## src/rtl/div_mul_pkg.sv

```systemverilog
// Shared definitions for the sequential divider and shift-and-add multiplier.
// Holds the FSM state encoding and the default operand width.
package div_mul_pkg;

  localparam int DEFAULT_WIDTH = 4;

  localparam logic [1:0] ST_IDLE = 2'd0;
  localparam logic [1:0] ST_RUN  = 2'd1;
  localparam logic [1:0] ST_DONE = 2'd2;

  // The unused code 2'd3 is treated as IDLE so the FSM always recovers.
  function automatic logic is_idle(input logic [1:0] st);
    return !(st == ST_RUN || st == ST_DONE);
  endfunction

endpackage

```

## src/rtl/shift_register_aq.sv

```systemverilog
// {C,A,Q} right-shift register for the shift-and-add multiplier.
// Each shift step first adds M into A when Q[0] is set, then shifts the carry into A's MSB.
module shift_register_aq
  import div_mul_pkg::*;
#(
  parameter int WIDTH = DEFAULT_WIDTH
) (
  input  logic             clk,
  input  logic             rst,
  input  logic             load,
  input  logic             shift_right_enable,
  input  logic [WIDTH-1:0] load_q,
  input  logic [WIDTH-1:0] m,
  output logic [WIDTH-1:0] a,
  output logic [WIDTH-1:0] q
);

  // {C,A}: the carry only lives within a step, so it is never stored.
  logic [WIDTH:0] sum;

  always_comb begin
    sum = {1'b0, a};
    if (q[0]) sum = {1'b0, a} + {1'b0, m};
  end

  always_ff @(posedge clk or posedge rst) begin
    if (rst) begin
      a <= '0;
      q <= '0;
    end else if (load) begin
      a <= '0;
      q <= load_q;
    end else if (shift_right_enable) begin
      {a, q} <= {sum, q[WIDTH-1:1]};
    end
  end

endmodule

```

## src/rtl/shift_add_multiplier.sv

```systemverilog
// Sequential unsigned shift-and-add multiplier, one product bit per cycle.
// Optional macro ZERO_SKIP_EN: zero operands bypass RUN and complete straight away.
//
// state | meaning
// IDLE  | waiting for start; product holds the last result
// RUN   | one add/shift step per cycle, WIDTH steps
// DONE  | final cycle of the operation; done pulses on the following cycle
module shift_add_multiplier
  import div_mul_pkg::*;
#(
  parameter int WIDTH = DEFAULT_WIDTH
) (
  input  logic               clk,
  input  logic               rst,
  input  logic               start,
  input  logic [WIDTH-1:0]   multiplicand,
  input  logic [WIDTH-1:0]   multiplier,
  output logic               busy,
  output logic               done,
  output logic [2*WIDTH-1:0] product
);

  localparam int CW = $clog2(WIDTH) + 1;
  localparam logic [CW-1:0] LAST_STEP = CW'(WIDTH - 1);

  logic [1:0]       state;
  logic [1:0]       state_nxt;
  logic [WIDTH-1:0] m_reg;
  logic [WIDTH-1:0] a;
  logic [WIDTH-1:0] q;
  logic [CW-1:0]    count;
  logic             load;
  logic             shift_en;
  logic             zero_op;
  logic [WIDTH-1:0] load_q;

`ifdef ZERO_SKIP_EN
  assign zero_op = (multiplicand == '0) || (multiplier == '0);
`else
  assign zero_op = 1'b0;
`endif

  assign load_q = zero_op ? '0 : multiplier;

  always_ff @(posedge clk or posedge rst) begin
    if (rst) state <= ST_IDLE;
    else     state <= state_nxt;
  end

  always_comb begin
    state_nxt = state;
    case (state)
      ST_RUN:  if (count == LAST_STEP) state_nxt = ST_DONE;
      ST_DONE: state_nxt = ST_IDLE;
      default: begin
        state_nxt = ST_IDLE;
        if (start) state_nxt = zero_op ? ST_DONE : ST_RUN;
      end
    endcase
  end

  always_comb begin
    load     = is_idle(state) && start;
    shift_en = (state == ST_RUN);
    busy     = (state == ST_RUN) || (state == ST_DONE);
  end

  // done is registered so it lands one cycle after the final DONE state.
  always_ff @(posedge clk or posedge rst) begin
    if (rst) begin
      done  <= 1'b0;
      count <= '0;
      m_reg <= '0;
    end else begin
      done <= (state == ST_DONE);
      if (load) begin
        count <= '0;
        m_reg <= multiplicand;
      end else if (shift_en) begin
        count <= count + 1'b1;
      end
    end
  end

  shift_register_aq #(.WIDTH(WIDTH)) u_aq (
    .clk                (clk),
    .rst                (rst),
    .load               (load),
    .shift_right_enable (shift_en),
    .load_q             (load_q),
    .m                  (m_reg),
    .a                  (a),
    .q                  (q)
  );

  assign product = {a, q};

endmodule

```

## config.mk

```make
export PLATFORM = asap7
export DESIGN_NAME = shift_add_multiplier
export DESIGN_NICKNAME = d
export VERILOG_FILES = /design/src/rtl/div_mul_pkg.sv /design/src/rtl/shift_register_aq.sv /design/src/rtl/shift_add_multiplier.sv
export SDC_FILE = /design/constraint.sdc
export NUM_CORES = 1
export LEC_CHECK = 0
export CAP_MARGIN = 20
export CORE_MARGIN = 3
export CORE_UTILIZATION = 50
export CORNER = TC
export DETAILED_ROUTE_END_ITERATION = 10
export DONT_BUFFER_PORTS = 1
export PLACE_DENSITY = 0.68
export SLEW_MARGIN = 0
export SYNTH_ARGS = -nofsm -noshare
export SYNTH_HDL_FRONTEND = slang
export SYNTH_SLANG_ARGS = --single-unit
```

## constraint.sdc

```tcl
# times in ps, capacitances in fF
create_clock -name clk -period 360 [get_ports clk]
set_input_delay 18 -clock clk [delete_from_list [all_inputs] [get_ports clk]]
set_output_delay 18 -clock clk [all_outputs]
set_load 3 [all_outputs]
```

After elaboration in Yosys (flattened, before gate mapping)
Cells that the tools add are included.
{"block": "word_totals", "register_bits": 18, "in_bits": 11, "wordCells": 26}
{"block": "op_classes", "add_sub_neg": 2, "eq_ne": 4, "mux": 10, "reduce_logical": 4}
{"op": "4-bit 2-to-1 mux", "n": 4}
{"op": "3-bit 2-to-1 mux", "n": 2}
{"op": "4-bit by 4-bit adder with 5-bit output", "n": 1}
{"op": "5-bit 2-to-1 mux", "n": 1}
{"op": "2-bit one-hot mux with 2 select lines", "n": 1}
{"op": "3-bit by 1-bit adder with 3-bit output (second input constant)", "n": 1}
{"op": "3-bit by 2-bit equality test with 1-bit output (second input constant)", "n": 1}
{"op": "2-bit by 1-bit equality test with 1-bit output (second input constant)", "n": 1}
{"op": "2-bit equality test (second input constant)", "n": 1}
{"op": "2-bit 2-to-1 mux", "n": 1}
{"op": "2-bit by 1-bit != test with 1-bit output (second input constant)", "n": 1}
{"op": "2-bit nonzero test", "n": 1}
{"op": "1-bit logical AND", "n": 1}
{"op": "1-bit zero test", "n": 1}
{"op": "1-bit logical OR", "n": 1}
{"op": "1-bit 2-to-1 mux", "n": 1}

Logic depth before layout (Yosys ltp)
{"block": "logic_depth", "word_depth": 5, "depth_mapped": 5, "depth_no_buf": 5}

Cells and area by module
Synthesis repeated with hierarchy kept, for this count alone.
{"block": "hier_totals", "cells_unflattened": 120, "hier_area_um2": 15.907}
{"module": "shift_register_aq", "instances": 1, "cells_each": 70, "area_each_um2": 8.573, "seq_area_each_um2": 3.033}
{"module": "shift_add_multiplier", "instances": 1, "cells_each": 50, "area_each_um2": 7.334, "seq_area_each_um2": 3.791}

Worst setup path before layout
Ideal clock, no wire load.
{"block": "synth_timing", "path_type": "register to register", "from": "reg m_reg[0]", "to": "reg u_aq.a[1]", "setup_ps": 8.7, "t_arrival_ps": 222.8, "t_required_ps": 351.3, "setup_slack_ps": 128.5, "path_stages_with_launch": 6, "cell_sequence": "DFFASRHQNx1 -> OR2x2 -> FAx1 -> XOR2x2 -> OR3x1 -> AO32x1"}
{"block": "synth_via", "elab_chain_len": 4}
{"element": "from (decl)", "line_no": "shift_add_multiplier.sv:28", "text": "logic [WIDTH-1:0] m_reg;"}
{"element": "from (signal assigned)", "line_no": "shift_add_multiplier.sv:78", "text": "m_reg <= multiplicand;"}
{"element": "4-bit by 4-bit adder with 5-bit output", "line_no": "shift_register_aq.sv:23", "text": "if (q[0]) sum = {1'b0, a} + {1'b0, m};"}
{"element": "5-bit 2-to-1 mux", "line_no": "shift_register_aq.sv:23"}
{"element": "4-bit 2-to-1 mux", "line_no": "shift_register_aq.sv:33", "text": "end else if (shift_right_enable) begin"}
{"element": "4-bit 2-to-1 mux", "line_no": "shift_register_aq.sv:30", "text": "end else if (load) begin"}
{"element": "to (signal assigned)", "line_no": "shift_register_aq.sv:34", "text": "{a, q} <= {sum, q[WIDTH-1:1]};"}
{"element": "to (decl)", "line_no": "shift_register_aq.sv:14", "text": "output logic [WIDTH-1:0] a,"}
Every way passes these cells. The select of a mux whose other input is x is not followed.
A chain may end at the register's enable or synchronous reset.

Final worst setup path
{"block": "layout_timing", "from": "reg state[1]", "to": "reg u_aq.q[3]"}
{"block": "layout_via", "elab_chain_len": 5, "word_cells_on_any_way": 7, "classes_between": "eq/ne (2); mux (1); reduce/logical (4)"}
{"element": "from (decl)", "line_no": "shift_add_multiplier.sv:26", "text": "logic [1:0] state;"}
{"element": "from (signal assigned)", "line_no": "shift_add_multiplier.sv:47", "text": "else state <= state_nxt;"}
{"element": "2-bit by 1-bit equality test with 1-bit output / 2-bit equality test (equally long branches)", "line_no": "div_mul_pkg.sv:13, shift_add_multiplier.sv:64"}
{"element": "1-bit logical OR", "line_no": "div_mul_pkg.sv:13", "text": "return !(st == ST_RUN || st == ST_DONE);"}
{"element": "1-bit zero test", "line_no": "div_mul_pkg.sv:13"}
{"element": "1-bit logical AND", "line_no": "shift_add_multiplier.sv:63", "text": "load = is_idle(state) && start;"}
{"element": "4-bit 2-to-1 mux / 2-bit nonzero test (equally long branches)"}
{"element": "to (signal assigned)", "line_no": "shift_register_aq.sv:32", "text": "q <= load_q;"}
{"element": "to (signal assigned)", "line_no": "shift_register_aq.sv:34"}
{"element": "to (decl)", "line_no": "shift_register_aq.sv:15", "text": "output logic [WIDTH-1:0] q"}
Parallel ways exist; a longest one is shown, timed or not.

==> qor.yml <==
place:
  hpwl_um: 254
  io_buffers: 0
  gp_congestion: 0.4858
  dpl-instance-area_um2: 16.37
cts:
  cts_tree: "built"
  root_buffer: "BUFx2"
  clkTransAtPathRegs_ps: 32
  htree_levels: 1
  ctsLongestPathBuffers: 2
  cts_sinks: 18
  clk_latency_ps: 46
  post_cts_resized: 0
  cts_buffers: 3
logic_synthesis:
  synth_cell_types: 33
  synth_area_um2: 14.99
  synth_cells: 103
  ys_seq_area_share_pct: 45.53
  synth_top_area_share_pct: 45.53
  ys_seq_elements: 18
  yosys.area.top_type: "DFFASRHQNx1"
  ys_top_cells_by_area: "DFFASRHQNx1 46%, AO21x1 5.3%, INVx1 4.1%"
  yosysWarnings: 1
  synth.avg_cell_area_um2: 0.1455
floorplan:
  die_h_um: 11.48
  placementRows: 19
  die_area_um2: 131.7
  chipWidth_um: 11.48
  boundaryPins: 21
  initial_core_util_pct: 54.10
  coreArea_um2: 27.70
sta:
  slew_headroom_pct: 51.42
  period_needed_ps: 279.7
  hold_viol: 0
  rsz0062_at_grt: "false"
  fin_skew_ps: 3.719
  drv_slew: 0
  finalSetupTns_ps: 0
  holdWs_ps: 3.713
  finalSetupViolCount: 0
  fmax_ghz: 3.575
  worst_pin_slew_ps: 155.4
  timing.final.crit_share_pct: 77.70
critical_path:
  critPathMaxStageDelay_ps: 98
  r2r_cells: 5
  path_buf_inv: 1
  cp.arrival_ps: 310
  r2r_end: "u_aq.q[3]$_DFFE_PP0P_"
  cp_max_fo: 12
  worstSetupPathType: "reg2reg"
  slowest_stage: "DFFASRHQNx1"
  crit_path_end_kind: "register"
  crit_family: "flip-flops"
  reg2reg_from: "state[1]$_DFFE_PP0P_"
  crit_chain: "XNOR2x1 > NAND2x2 > OA211x2 > AOI21x1 > BUFx2"
  cp.required_ps: 390
  r2r_slack_ps: 80
  cp-start-kind: "register"
final_layout:
  drive_above_1_share_pct: 34.56
  syn_to_final_growth_pct: 19.65
  antenna_cells: 0
  utilization_pct: 64.74
  nets: 149
  fin_area_um2: 17.93
detailed_routing:
  ant_nets: 0
  wl_per_cell_um: 1.816
  drc: 0
  drt_iter0_markers: 6
  num_vias: 1047
  viasPerCell: 6.017
  firstDrtPassIters: 3
  wl_um: 316
flow_run:
  cap_violations: 0
global_routing:
  top_usage_layer: "M3"
  grt.total_usage_pct: 2.937
  grt_pass1_vias: 1030
  grt_util_m2_pct: 5.152
  grt_pass1_wl_um: 496
  grt_max_degree: 19
  grt-ovfl-total: 0
  grt_use_m4_pct: 1.933
  use_m3_pct: 5.554
pwr:
  p_switching_mw: 0.1606
  max-vdd-ir-drop_v: 0.01027
  comb_power_share_pct: 56.1
  swShare_pct: 42.29
  p_leak_nw: 10.98
  p_seq_share_pct: 34.4
  power_density_mw_per_mm2: 21170
  p_total_mw: 0.3796
  pwr-share-clk_pct: 9.6
  p_int_mw: 0.2191
hold_path:
  hold_path_end: "u_aq.q[2]$_DFFE_PP0P_"
  whs_path_depth: 3
  hold_path.class: "in2reg"
  hp-start: "multiplier[2]"
outcome:
  status: "complete, no violations"
-- stage by stage --
| step | instances | setup slack [ps] |
|---|---|---|
| after floorplan | 120 | 128.5 |
| after global routing | 174 | 72.28 |
| after global placement | 154 | 103.6 |
| after detailed placement | 154 | 101.1 |
| final | 174 | 80.27 |
| after CTS | 174 | 81.40 |
-- cells in the mapped netlist --
library cell  instances
NAND2x2               1
NAND2x1               3
AO21x2                2
XNOR2x2               1
OR2x2                 1
OAI21x1               3
OA211x2               2
OR4x1                 2
TIEHIx1               1
FAx1                  1
AND5x1                1
AND3x1                2
BUFx6f                2
XOR2x2                1
XNOR2x1               1
MAJx2                 3
OR5x1                 1
OR3x1                 4
AND2x4                1
AOI211x1              1
AND4x1                1
DFFASRHQNx1          18
INVx3                 2
AO21x1                9
INVx2                 1
AO32x1                5
AOI21x1               2
NOR2x1                3
AND2x2                6
BUFx3                 2
OA21x2                5
OA222x2               1
INVx1                14
-- cell families after synthesis --
group | count (synthesis) | share of synthesized area, %
other cells | 1 | 0.2918
compound gates | 30 | 21.69
xor+xnor | 3 | 3.307
buf+inv | 21 | 8.560
fa+ha+maj | 4 | 3.988
flops | 18 | 45.53
simple gates | 26 | 16.63
-- metal layers --
layer	wire length, um	part of all wire (%)	vias up
M1	-	-	397
M2	97	31	569
M3	149	47	63
M4	39	12	18
M5	29	9.2	0
M6	0	0	0
M7	0	0	-
-- cells in the final DEF, fill, tap and decap left out, types with 2 or more instances in the layout --
cell / count
AND2x2: 6
AND3x1: 2
AO21x1: 9
AO21x2: 2
AO32x1: 5
AOI21x1: 2
BUFx2: 19
DFFASRHQNx1: 18
INVx1: 14
INVx3: 2
MAJx2: 3
NAND2x1: 3
NOR2x1: 3
OA211x2: 2
OA21x2: 5
OAI21x1: 3
OR3x1: 4
OR4x1: 2
TIEHIx1: 18
-- timing repair --
| action | 4_1_cts | 5_1_grt |
|---|---|---|
| hold buffers | 16 | 0 |
| setup buffers | 0 | 0 |
| hold endpoints to repair | 29 | 0 |
-- cell type report --
class                   instances  area, um^2
clock buffers                   4      0.3937
repair buffers                 16       1.166
fillers                       150       9.769
inverters                      17      0.8165
well taps                      38       1.108
tie cells                      18      0.7873
multi-input cells              63       6.838
flip-flops and latches         18       6.823
-- worst max-delay path by stage --
stage          slack (ps)                     to  cells past startpoint            startpoint
4_1_cts                81  u_aq.q[3]$_DFFE_PP0P_                      5  state[1]$_DFFE_PP0P_
3_5_place_dp          101  u_aq.a[3]$_DFFE_PP0P_                      4  state[1]$_DFFE_PP0P_
6_report               80  u_aq.q[3]$_DFFE_PP0P_                      5  state[1]$_DFFE_PP0P_
3_3_place_gp          104  u_aq.a[3]$_DFFE_PP0P_                      4  state[1]$_DFFE_PP0P_
2_1_floorplan         129  u_aq.a[1]$_DFFE_PP0P_                      5  m_reg[0]$_DFFE_PP0P_
5_1_grt                72  u_aq.q[3]$_DFFE_PP0P_                      5  state[1]$_DFFE_PP0P_
-- power groups by stage --
stage / logic [mW] / clock network, mW / registers (mW)
final: 0.213 / 0.0363 / 0.131
after global routing: 0.223 / 0.0385 / 0.133
after CTS: 0.214 / 0.0364 / 0.130
after detailed placement: 0.199 / 0 / 0.132
after global placement: 0.197 / 0 / 0.132
after floorplan: 0.197 / 0 / 0.121
-- tightest hold or removal path, stage by stage --
cell and delay (ps):
BUFx2 15, AO32x1 18, AO21x1 18
(Power assumes the default switching activity.)
